[src/rtl/mem_port_arbiter_pkg.sv]
// Shared types for the IF/MEM memory-port arbiter.
package mem_port_arbiter_pkg;

  localparam int unsigned MEM_ADDR_W = 32;
  localparam int unsigned MEM_DATA_W = 32;
  localparam int unsigned MEM_MASK_W = MEM_DATA_W / 8;

  // Arbiter transaction state: idle or waiting on the in-flight response.
  typedef enum logic [1:0] {
    ARB_IDLE    = 2'd0,
    ARB_WAIT_IF = 2'd1,
    ARB_WAIT_D  = 2'd2
  } arb_state_t;

  // Request payload presented to memory; the grant mux is one struct copy.
  typedef struct packed {
    logic [MEM_ADDR_W-1:0] addr;
    logic                  we;
    logic [MEM_DATA_W-1:0] wdata;
    logic [MEM_MASK_W-1:0] wmask;
  } mem_req_t;

  // Saturating increment for the fetch-starvation counter.
  function automatic logic [7:0] sat_inc(input logic [7:0] val, input logic [7:0] max_val);
    sat_inc = (val >= max_val) ? max_val : 8'(val + 8'd1);
  endfunction

endpackage

[src/rtl/mem_port_arbiter.sv]
// Shares one memory port between instruction fetch and load/store.
// One transaction in flight; data has priority, bounded by a fetch-starvation
// guard; fetch responses made stale by a flush are dropped.
module mem_port_arbiter
  import mem_port_arbiter_pkg::*;
#(
  parameter int unsigned ADDR_WIDTH      = MEM_ADDR_W,
  parameter int unsigned DATA_WIDTH      = MEM_DATA_W,
  parameter int unsigned MAX_DATA_GRANTS = 4
) (
  input  logic                    clk_i,
  input  logic                    reset_i,
  // instruction fetch requester
  input  logic                    ifetch_req_valid_i,
  input  logic [ADDR_WIDTH-1:0]   ifetch_req_addr_i,
  output logic                    ifetch_req_ready_o,
  input  logic                    ifetch_flush_i,
  output logic                    ifetch_resp_valid_o,
  output logic [DATA_WIDTH-1:0]   ifetch_resp_data_o,
  // load/store requester
  input  logic                    dmem_req_valid_i,
  input  logic [ADDR_WIDTH-1:0]   dmem_req_addr_i,
  input  logic                    dmem_req_we_i,
  input  logic [DATA_WIDTH-1:0]   dmem_req_wdata_i,
  input  logic [DATA_WIDTH/8-1:0] dmem_req_wmask_i,
  output logic                    dmem_req_ready_o,
  output logic                    dmem_resp_valid_o,
  output logic [DATA_WIDTH-1:0]   dmem_resp_data_o,
  // memory interface
  output logic                    mem_req_valid_o,
  input  logic                    mem_req_ready_i,
  output logic [ADDR_WIDTH-1:0]   mem_req_addr_o,
  output logic                    mem_req_we_o,
  output logic [DATA_WIDTH-1:0]   mem_req_wdata_o,
  output logic [DATA_WIDTH/8-1:0] mem_req_wmask_o,
  input  logic                    mem_resp_valid_i,
  input  logic [DATA_WIDTH-1:0]   mem_resp_data_i
);

  localparam int unsigned CNT_W = 8;

  // Elaboration checks on parameters.
  if (MAX_DATA_GRANTS < 1 || MAX_DATA_GRANTS > 255) begin : g_chk_max_grants
    $error("mem_port_arbiter: MAX_DATA_GRANTS must be in 1..255");
  end
  if (ADDR_WIDTH != MEM_ADDR_W || DATA_WIDTH != MEM_DATA_W) begin : g_chk_widths
    $error("mem_port_arbiter: bus widths must match mem_port_arbiter_pkg");
  end

  localparam logic [CNT_W-1:0] MAX_CNT = CNT_W'(MAX_DATA_GRANTS);

  arb_state_t       state_q, state_d;
  logic [CNT_W-1:0] starve_cnt_q, starve_cnt_d;
  logic             flushed_q, flushed_d;

  logic     starve_at_max;
  logic     grant_dmem;
  logic     grant_ifetch;
  mem_req_t dmem_req;
  mem_req_t ifetch_req;
  mem_req_t mem_req;

  // Requester payloads packed into the memory request format.
  always_comb begin
    dmem_req       = '0;
    dmem_req.addr  = dmem_req_addr_i;
    dmem_req.we    = dmem_req_we_i;
    dmem_req.wdata = dmem_req_wdata_i;
    dmem_req.wmask = dmem_req_wmask_i;
    ifetch_req      = '0;
    ifetch_req.addr = ifetch_req_addr_i;
  end

  // Idle grant selection: data first unless fetch has waited too long.
  always_comb begin
    starve_at_max = (starve_cnt_q == MAX_CNT);
    grant_dmem    = 1'b0;
    grant_ifetch  = 1'b0;
    if (state_q == ARB_IDLE && !reset_i) begin
      grant_dmem   = dmem_req_valid_i && !(ifetch_req_valid_i && starve_at_max);
      grant_ifetch = !grant_dmem && ifetch_req_valid_i;
    end
  end

  // Next-state, starvation/flush bookkeeping and port outputs.
  always_comb begin
    state_d             = state_q;
    starve_cnt_d        = starve_cnt_q;
    flushed_d           = flushed_q;
    mem_req             = '0;
    mem_req_valid_o     = 1'b0;
    ifetch_req_ready_o  = 1'b0;
    dmem_req_ready_o    = 1'b0;
    ifetch_resp_valid_o = 1'b0;
    ifetch_resp_data_o  = '0;
    dmem_resp_valid_o   = 1'b0;
    dmem_resp_data_o    = '0;

    case (state_q)
      ARB_IDLE: begin
        if (grant_dmem) begin
          mem_req          = dmem_req;
          mem_req_valid_o  = 1'b1;
          dmem_req_ready_o = mem_req_ready_i;
          if (mem_req_ready_i) begin
            state_d      = ARB_WAIT_D;
            starve_cnt_d = ifetch_req_valid_i ? sat_inc(starve_cnt_q, MAX_CNT) : '0;
          end
        end else if (grant_ifetch) begin
          mem_req            = ifetch_req;
          mem_req_valid_o    = 1'b1;
          ifetch_req_ready_o = mem_req_ready_i;
          if (mem_req_ready_i) begin
            state_d      = ARB_WAIT_IF;
            starve_cnt_d = '0;
            // A flush in the accept cycle already makes this fetch stale.
            flushed_d    = ifetch_flush_i;
          end
        end
      end

      ARB_WAIT_IF: begin
        if (mem_resp_valid_i) begin
          ifetch_resp_valid_o = !(flushed_q || ifetch_flush_i);
          ifetch_resp_data_o  = mem_resp_data_i;
          flushed_d           = 1'b0;
          state_d             = ARB_IDLE;
        end else if (ifetch_flush_i) begin
          flushed_d = 1'b1;
        end
      end

      ARB_WAIT_D: begin
        if (mem_resp_valid_i) begin
          dmem_resp_valid_o = 1'b1;
          dmem_resp_data_o  = mem_resp_data_i;
          state_d           = ARB_IDLE;
        end
      end

      default: begin
        state_d = ARB_IDLE;
      end
    endcase
  end

  // Memory request fields from the selected payload.
  always_comb begin
    mem_req_addr_o  = mem_req.addr;
    mem_req_we_o    = mem_req.we;
    mem_req_wdata_o = mem_req.wdata;
    mem_req_wmask_o = mem_req.wmask;
  end

  // State registers; reset drops any outstanding transaction.
  always_ff @(posedge clk_i or posedge reset_i) begin
    if (reset_i) begin
      state_q      <= ARB_IDLE;
      starve_cnt_q <= '0;
      flushed_q    <= 1'b0;
    end else begin
      state_q      <= state_d;
      starve_cnt_q <= starve_cnt_d;
      flushed_q    <= flushed_d;
    end
  end

endmodule

[config.mk]
export PLATFORM = asap7
export DESIGN_NAME = mem_port_arbiter
export DESIGN_NICKNAME = d
export VERILOG_FILES = /design/src/rtl/mem_port_arbiter_pkg.sv /design/src/rtl/mem_port_arbiter.sv
export SDC_FILE = /design/constraint.sdc
export NUM_CORES = 1
export LEC_CHECK = 0
export BUFFER_PORTS_ARGS = -buffer_cell BUFx2_ASAP7_75t_R
export CAP_MARGIN = 5
export CORE_UTILIZATION = 31
export CORNER = TC
export CTS_CLUSTER_SIZE = 12
export DETAILED_ROUTE_END_ITERATION = 6
export PLACE_DENSITY = 0.84
export REMOVE_ABC_BUFFERS = 1
export SETUP_SLACK_MARGIN = 5.0
export SLEW_MARGIN = 25
export SYNTH_ARGS = -nofsm -noshare
export SYNTH_HDL_FRONTEND = slang
export SYNTH_SLANG_ARGS = --single-unit
[constraint.sdc]
# times in ps, capacitances in fF
create_clock -name clk_i -period 240 [get_ports clk_i]
set_input_delay 12 -clock clk_i [delete_from_list [all_inputs] [get_ports clk_i]]
set_output_delay 12 -clock clk_i [all_outputs]
set_load 1 [all_outputs]
==> results of run 1 <==
[worst max-delay path, cell delays in order, from the launching register on]
cell and delay (ps):
DFFASRHQNx1 69, NAND2x2 20, OA31x2 36, BUFx6f 27, BUFx10 26, AO32x1 27
BUFx3 20
[path summary, 6_finish.rpt]
kind                                          endpoint  slack, ps  cells past startpoint
hold reg to reg                  flushed_q$_DFFE_PP0P_         57                      1
min in group asynchronous  starve_cnt_q[2]$_DFFE_PP0P_         16                      4
setup reg to reg           starve_cnt_q[1]$_DFFE_PP0P_        -23                      7
setup / recovery                    mem_req_addr_o[14]        -36                      6
hold / removal                  state_q[0]$_DFFE_PP0P_          2                      2
max in group asynchronous  starve_cnt_q[1]$_DFFE_PP0P_        205                      4
[power breakdown]
part / switching (mW) / internal [mW] / leakage (nW)
Sequential: 0.00443 / 0.0281 / 0.944
Clock: 0.0105 / 0.0127 / 0.205
Combinational: 0.0894 / 0.137 / 84.2
[cell usage after synthesis]
cell         instances
AND2x2              66
AND3x1              46
AO32x1              32
BUFx2               13
BUFx6f              12
INVx1                7
DFFASRHQNx1          6
NOR2x1               5
OA21x2               4
NAND2x1              3
AND4x1               2
AO21x1               2
OR3x1                2
AO32x2               1
AOI21x1              1
INVx3                1
NAND2x2              1
NOR2x2               1
OA211x2              1
OA31x2               1
OAI21x1              1
OR3x2                1
TIEHIx1              1
[cell families (layout without fill, tap and decap cells)]
group / after synthesis / count (layout) / synth area share
buffers and inverters: 33 / 327 / 0.142
AO/OA/AOI/OAI: 43 / 43 / 0.231
AND/OR/NAND/NOR: 127 / 127 / 0.520
other: 1 / 6 / 0.00202
flip-flops: 6 / 6 / 0.105
[sequential cells by signal (all words and copies together) (netlist names)]
| register | count |
|---|---|
| starve_cnt_q | 3 |
| flushed_q | 1 |
| state_q | 2 |
[cell usage in the layout (no fill, tap or decap), types with 3 or more instances in the layout]
master	n
AND2x2	3
AND2x4	63
AND3x1	44
AO32x1	32
BUFx12f	10
BUFx2	155
BUFx3	73
BUFx6f	78
DFFASRHQNx1	6
INVx1	5
INVx3	3
NOR2x1	5
OA21x2	4
TIEHIx1	6
[final cells by class]
| class | count | area (µm²) | area share |
|---|---|---|---|
| tap | 60 | 1.75 | 0.0305 |
| inverter | 8 | 0.437 | 0.00763 |
| tie | 6 | 0.262 | 0.00458 |
| clock buffer | 3 | 0.219 | 0.00382 |
| sequential | 6 | 2.27 | 0.0397 |
| timing repair buffer | 316 | 32.1 | 0.560 |
| multi-input combinational | 170 | 20.3 | 0.354 |
[timing repair]
action                                  4_1_cts  5_1_grt
hold buffers                                  2        0
endpoints found under the setup margin      138      141
pin swaps                                    18       57
gates cloned                                  7        5
gates resized for setup                     193      123
setup buffers                                 8        5
endpoints found under the hold margin         6        0
[per-stage QoR]
stage / total power, mW / util / hold WS (ps) / setup slack [ps]
2_1_floorplan: 0.102 / - / -3.61 / -123
3_3_place_gp: 0.193 / 0.636 / 22.3 / 9.62
3_5_place_dp: 0.195 / 0.636 / 22.7 / 6.59
4_1_cts: 0.256 / 0.759 / 2.46 / -30.3
5_1_grt: 0.290 / 0.851 / 2.54 / -40.5
6_report: 0.282 / 0.851 / 2.49 / -36.0
[routing by layer]
layer  track usage  wire, µm  vias to the layer above
M7               0         0                        -
M6         0.00299         3                        0
M5          0.0778       122                        4
M4          0.0930       224                      132
M3           0.275       717                      421
M2           0.244       443                     1861
M1               -         -                     1352
==> metrics.cfg, run 1 <==
[run_status]
status = finished, violations left
violations = setup timing

[critical_path]
path_class = register to primary output
crit_required_ps = 228
cp.arrival_ps = 264
critPathLaunch = starve_cnt_q[1]$_DFFE_PP0P_
cp_max_fo = 9
cp-end-kind = primary output
rr_startpoint = state_q[1]$_DFFE_PP0P_
startpoint_type = register

[placed_design]
placed_cells = 541
dpl_cell_area_um2 = 42.8
gp_congestion = 0.644
port_buffers = 277
place.detailed.hpwl_mm = 1.04

[clocking]
numCtsBuffers = 3
cts_sinks = 6
cts_buffer_depth = 2
clock_latency_ps = 36
cts-htree-levels = 1
cts_tree = done
cts_root_buf = BUFx2
clkTransAtPathRegs_ps = 12

[timing]
skew_ps = 1.47
min_period_over_period = 1.15
period_minus_slack_ps = 276
finalHoldViolCount = 0
tns_ps = -3400
timing.fmax_mhz = 3620
maxSlewHeadroom = 0.868
drv_slew = 0
rsz0062_at_grt = true
fin_ws_ps = -36.0
max_slew.worst_pin.slew_ps = 42.2
setup_viol = 140

[drt]
vias = 3770
drtPass1Iterations = 4
first_iter_violations = 83
viasPerCell = 6.63
detail-route-antenna-nets = 0
wl_per_cell_um = 2.66
routed_wl_mm = 1.51
drcViolationCount = 0

[grt]
grt_pass1_wl_mm = 1.92
grt_max_degree = 36
grt.total_usage = 0.140
grt_pass1_vias = 3640
grt_overflow = 0

[pwr]
p_per_area_nw_per_um2 = 4920
vdd_drop_max_mv = 1.58
p_leak_nw = 85.3

[synth]
synth_top_cell_by_area = AND2x2
synth_area_leaders = AND2x2, AND3x1, AO32x1
netlist_instances = 210
yosysWarningCount = 1
ys_seq_area_frac = 0.105
synth_seq_cells = 6
syn_area_per_cell_um2 = 0.103
synth.distinct_cells = 23
yosys.area.top_type_share = 0.266
syn_area_um2 = 21.7

[floorplanning]
placementRows = 30
io_pins = 278
die_area_um2 = 107
coreArea_um2 = 67.4
die_w_um = 10.4
start_util = 0.322
die_y_um = 10.4

[layout]
area_growth_pct = 164
layoutNonFillerInstCount = 569
nets = 651
nFillCells = 284
design_area_um2 = 57.3
antenna_cells = 0
drive_above_1_share = 0.790

[hold_path]
hold_path_class = primary input to register
hold_start = mem_req_ready_i

[job]
cap_violations = 0

Power figures use the tool's default switching activity.
==> run 2, diff against run 1 <==
--- a/config.mk
+++ b/config.mk
@@ -6,12 +6,14 @@
 export NUM_CORES = 1
 export LEC_CHECK = 0
 export BUFFER_PORTS_ARGS = -buffer_cell BUFx2_ASAP7_75t_R
-export CAP_MARGIN = 5
-export CORE_UTILIZATION = 31
+export CAP_MARGIN = 20
+export CELL_PAD_IN_SITES_DETAIL_PLACEMENT = 1
+export CELL_PAD_IN_SITES_GLOBAL_PLACEMENT = 2
+export CORE_UTILIZATION = 13
 export CORNER = TC
 export CTS_CLUSTER_SIZE = 12
 export DETAILED_ROUTE_END_ITERATION = 6
-export PLACE_DENSITY = 0.84
+export PLACE_DENSITY = 0.83
 export REMOVE_ABC_BUFFERS = 1
 export SETUP_SLACK_MARGIN = 5.0
 export SLEW_MARGIN = 25
==> constraint.sdc (replaced) <==
# times in ps, capacitances in fF
create_clock -name clk_i -period 290 [get_ports clk_i]
set_input_delay 14.5 -clock clk_i [delete_from_list [all_inputs] [get_ports clk_i]]
set_output_delay 14.5 -clock clk_i [all_outputs]
set_load 1 [all_outputs]
==> run 2 against run 1 <==
Effect of this change:
- the flow still finishes with violations (setup timing)
- sequential share of layout area is 0.89 points higher
- power is 26% lower
- flip-flop and latch count stayed put
- highest routed layer is now M5
- critical path depth stayed put
- die area is 110% higher
- count of clock-buffer cells in the layout stayed put
- routed wire length is 8.8% lower
- cell count is 4.0% higher
- utilization is 56 points lower
- global-route usage is 7.2 points lower
- critical path type unchanged
- combinational power is 32% lower
- largest cell class unchanged
- sequential power is 17% lower
==> metrics.cfg, run 2 (same netlist as run 1, synthesis figures left out) <==
[critical_path]
reg2reg_depth = 7
cp.arrival_ps = 279
ff2ff_setup_slack_ps = 45
startpoint_type = register
rr_startpoint = starve_cnt_q[1]$_DFFE_PP0P_
path_class = register to primary output
cp-end-kind = primary output
cp_max_fo = 6
regToRegEndpoint = flushed_q$_DFFE_PP0P_
crit_required_ps = 276

[floorplanning]
placementRows = 47
coreArea_um2 = 163
die_area_um2 = 222
die_y_um = 14.9
io_pins = 278
die_w_um = 14.9
start_util = 0.133

[clocking]
clock_latency_ps = 45
cts-htree-levels = 1
cts_buffer_depth = 2
cts_tree = done
numCtsBuffers = 3
cts_sinks = 6
cts_root_buf = BUFx4
clkTransAtPathRegs_ps = 11

[placed_design]
port_buffers = 277
gp_congestion = 0.576
pre_cts_slack_ps = 24.3
place.detailed.hpwl_mm = 1.10
dpl_cell_area_um2 = 43.3

[drt]
drcViolationCount = 0
routed_wl_mm = 1.38
detail-route-antenna-nets = 0
vias = 3480
drtPass1Iterations = 4
viasPerCell = 5.88
wl_per_cell_um = 2.33
first_iter_violations = 80

[hold_path]
holdPathStages = 3
hold_path_class = primary input to register
min_to = state_q[1]$_DFFE_PP0P_
hold_start = mem_resp_valid_i

[timing]
fin_ws_ps = -3.22
setup_viol = 6
tns_ps = -15.2
rsz0062_at_grt = true
skew_ps = 0.978
min_period_over_period = 1.01
finalHoldViolCount = 0
period_minus_slack_ps = 293
max_slew.worst_pin.slew_ps = 58.1
drv_slew = 0
timing.fmax_mhz = 3410
maxSlewHeadroom = 0.819

[layout]
seq_area_um2 = 2.27
design_area_um2 = 46.8
nets = 640
area_growth_pct = 116
largest_register_ffs = 3
largest_register = starve_cnt_q
nFillCells = 1020
final_cell_mix = BUFx2, AND2x2, AND3x1, BUFx3, AO32x1
drive_above_1_share = 0.773
reg_top3 = starve_cnt_q x3, state_q x2, flushed_q x1
final_common_cell = BUFx2
postLayoutCoreUtil = 0.287
multiInputGateArea_um2 = 17.0
antenna_cells = 0

[pwr]
vdd_drop_max_mv = 0.918
p_per_area_nw_per_um2 = 4440
p_leak_nw = 52.1
power_mw = 0.208

[grt]
grt_overflow = 0
grt.total_usage = 0.0686
grt_max_degree = 41
grt_pass1_wl_mm = 1.96
grt_pass1_vias = 3539

[run_status]
status = finished, violations left
violations = setup timing

[job]
cap_violations = 0

## run 2: cell count changes in the layout (fill, tap and decap cells not counted), moves of 7 or more
cell     change
BUFx3       -27
AND2x2      +63
BUFx2       +89
BUFx12f      -7
BUFx6f      -77
AND2x4      -63
## run 2: worst max-delay path, stage by stage, from the launching register on
cell	delay (ps)
DFFASRHQNx1	68
NAND2x2	20
OA31x2	32
BUFx6f	25
NOR2x1	25
AO32x1	38
BUFx2	21
## run 2: worst max path at each step
stage,cells past startpoint,from,slack [ps],to
floorplan,4,starve_cnt_q[0]$_DFFE_PP0P_,-75,mem_req_addr_o[30]
global placement,5,starve_cnt_q[0]$_DFFE_PP0P_,27,mem_req_addr_o[30]
detailed placement,5,starve_cnt_q[0]$_DFFE_PP0P_,24,mem_req_addr_o[30]
CTS,6,starve_cnt_q[1]$_DFFE_PP0P_,3,mem_req_addr_o[30]
global route,6,starve_cnt_q[1]$_DFFE_PP0P_,-10,mem_req_addr_o[6]
finish,6,starve_cnt_q[1]$_DFFE_PP0P_,-3,mem_req_addr_o[26]
## run 2: stage by stage
stage	cells	hold WS, ps
2_1_floorplan	190	-1.11
3_3_place_gp	572	24.5
3_5_place_dp	572	24.7
4_1_cts	585	9.22
5_1_grt	592	10.8
6_report	592	9.86
## run 2: power by group
part / switching (mW) / internal [mW]
Sequential: 0.00362 / 0.0233
Combinational: 0.0650 / 0.0888
Clock: 0.00868 / 0.0184
## run 2: area by class of cell
type                       count  area share
inverter                       8     0.00809
sequential                     6      0.0486
multi-input combinational    175       0.362
clock buffer                   3     0.00654
timing repair buffer         300       0.510
tie                            6     0.00560
tap                           94      0.0585
## run 2: per-layer routing
| metal | wire length (µm) | share of wire | track usage |
|---|---|---|---|
| M2 | 475 | 0.34 | 0.134 |
| M3 | 555 | 0.40 | 0.118 |
| M4 | 281 | 0.20 | 0.0669 |
| M5 | 65 | 0.047 | 0.0206 |
| M6 | 0 | 0 | 0 |
| M7 | 0 | 0 | 0 |
## run 2: timing repair
action | in CTS | in global routing
pin swaps | 3 | 20
setup endpoints to repair | 135 | 134
setup buffers | 3 | 3
hold endpoints to repair | 7 | 0
gates cloned | 4 | 4
hold buffers | 3 | 0
gates resized for setup | 11 | 50
==> run 3, diff against run 2 <==
--- a/config.mk
+++ b/config.mk
@@ -15,7 +15,7 @@
 export DETAILED_ROUTE_END_ITERATION = 6
 export PLACE_DENSITY = 0.83
 export REMOVE_ABC_BUFFERS = 1
-export SETUP_SLACK_MARGIN = 5.0
+export SETUP_SLACK_MARGIN = 20.0
 export SLEW_MARGIN = 25
 export SYNTH_ARGS = -nofsm -noshare
 export SYNTH_HDL_FRONTEND = slang
==> run 3 against run 2 <==
Effect of this change:
- the flow still finishes with violations (setup timing)
- cell area rose by 1.2%
- clock power barely moved
- first-iteration DRC count fell by 24%
- maximum frequency rose by 0.57%
- count of clock-buffer cells in the layout did not move
- die area did not move
- critical path depth did not move
- hold slack improved by 2.2 ps
- flip-flop and latch count did not move
- critical endpoint is now mem_req_addr_o[29]
==> metrics.cfg, run 3 (same netlist as run 1, synthesis figures left out) <==
[run_status]
status = finished, violations left
violations = setup timing

[placed_design]
port_buffers = 277
placed_cells = 572
place.detailed.hpwl_mm = 1.10
gp_congestion = 0.576

[pwr]
power_mw = 0.209
vdd_drop_max_mv = 0.951
p_per_area_nw_per_um2 = 4400
p_leak_nw = 53.0

[layout]
largest_register_ffs = 3
layoutNonFillerInstCount = 597
final_cell_mix = BUFx2, AND2x2, AND3x1
reg_top3 = starve_cnt_q x3, state_q x2, flushed_q x1
area_growth_pct = 119
nets = 645
antenna_cells = 0
largest_register = starve_cnt_q
drive_above_1_share = 0.785
final_common_cell = BUFx2
postLayoutCoreUtil = 0.291

[drt]
vias = 3506
drcViolationCount = 0
first_iter_violations = 61
detail-route-antenna-nets = 0
drtPass1Iterations = 3
viasPerCell = 5.87
routed_wl_mm = 1.40
wl_per_cell_um = 2.34

[clocking]
cts-htree-levels = 1
cts_tree = done
clock_latency_ps = 45
clkTransAtPathRegs_ps = 11
cts_root_buf = BUFx4
cts_buffer_depth = 2
numCtsBuffers = 3
cts_sinks = 6

[grt]
grt.total_usage = 0.0701
grt_overflow = 0
grt_pass1_vias = 3593
grt_max_degree = 41
grt_pass1_wl_mm = 1.99

[timing]
min_period_over_period = 1.01
skew_ps = 0.867
period_minus_slack_ps = 292
rsz0062_at_grt = true
max_slew.worst_pin.slew_ps = 50.8
whs_ps = 12.1
setup_viol = 4
maxSlewHeadroom = 0.841
timing.fmax_mhz = 3430
drv_slew = 0
finalHoldViolCount = 0
fin_ws_ps = -1.55

[floorplanning]
coreArea_um2 = 163
io_pins = 278
start_util = 0.133
die_y_um = 14.9
die_w_um = 14.9
placementRows = 47
die_area_um2 = 222

[job]
cap_violations = 0

[critical_path]
cp-end-kind = primary output
startpoint_type = register
cp_max_fo = 7
path_class = register to primary output
cp.arrival_ps = 277
crit_required_ps = 276

[hold_path]
hold_path_class = primary input to register

==> run 3: stage by stage <==
stage	TNS, ps	setup slack, ps	cell area, µm²
after floorplan	-3021	-75.3	19.2
after global placement	0	27.1	43.3
after detailed placement	0	24.3	43.3
after CTS	0	2.54	45.6
after global routing	-216	-9.01	47.4
final	-4.78	-1.55	47.4
==> run 3: path summary, 6_finish.rpt <==
kind	start	endpoint	slack, ps	cells after the start
hold / removal	mem_resp_valid_i	state_q[1]$_DFFE_PP0P_	12	3
max in group asynchronous	reset_i	state_q[0]$_DFFE_PP0P_	259	4
min in group asynchronous	reset_i	starve_cnt_q[0]$_DFFE_PP0P_	13	4
setup / recovery	starve_cnt_q[1]$_DFFE_PP0P_	mem_req_addr_o[29]	-2	6
hold reg to reg	flushed_q$_DFFE_PP0P_	flushed_q$_DFFE_PP0P_	58	1
setup reg to reg	state_q[0]$_DFFE_PP0P_	starve_cnt_q[1]$_DFFE_PP0P_	38	6
==> run 3: cell type report <==
class	instances	area (µm²)
Clock buffer	3	0.306
Fill cell	1027	116
Inverter	8	0.408
Multi-Input combinational cell	174	17.1
Sequential cell	6	2.27
Tap cell	94	2.74
Tie cell	6	0.262
Timing Repair Buffer	306	24.3
==> run 3: critical path, stage by stage, from the launching register on <==
cell and delay, ps:
DFFASRHQNx1 68, NAND2x2 20, OA31x2 31, BUFx6f 25, NOR2x1 24, AO32x1 37, BUFx2 21
==> run 3: report_power, final <==
group	switching, mW	internal [mW]	total [mW]
logic	0.0654	0.0892	0.155
clock network	0.00856	0.0184	0.0270
registers	0.00360	0.0233	0.0269
total	0.0776	0.131	0.209
==> run 3: repair_timing <==
action                                  4_1_cts  5_1_grt
gates cloned                                  7        4
endpoints found under the hold margin         7        0
endpoints found under the setup margin      136      131
pin swaps                                     4       15
resized for setup                            24       37
setup buffers                                 4        4
hold buffers                                  3        0
==> run 3: layer usage <==
metal,wire [µm],GRT usage,share of wire
M7,0,0,0
M2,487,0.135,0.35
M5,60,0.0206,0.043
M3,573,0.124,0.41
M4,274,0.0670,0.20
M6,0,0,0
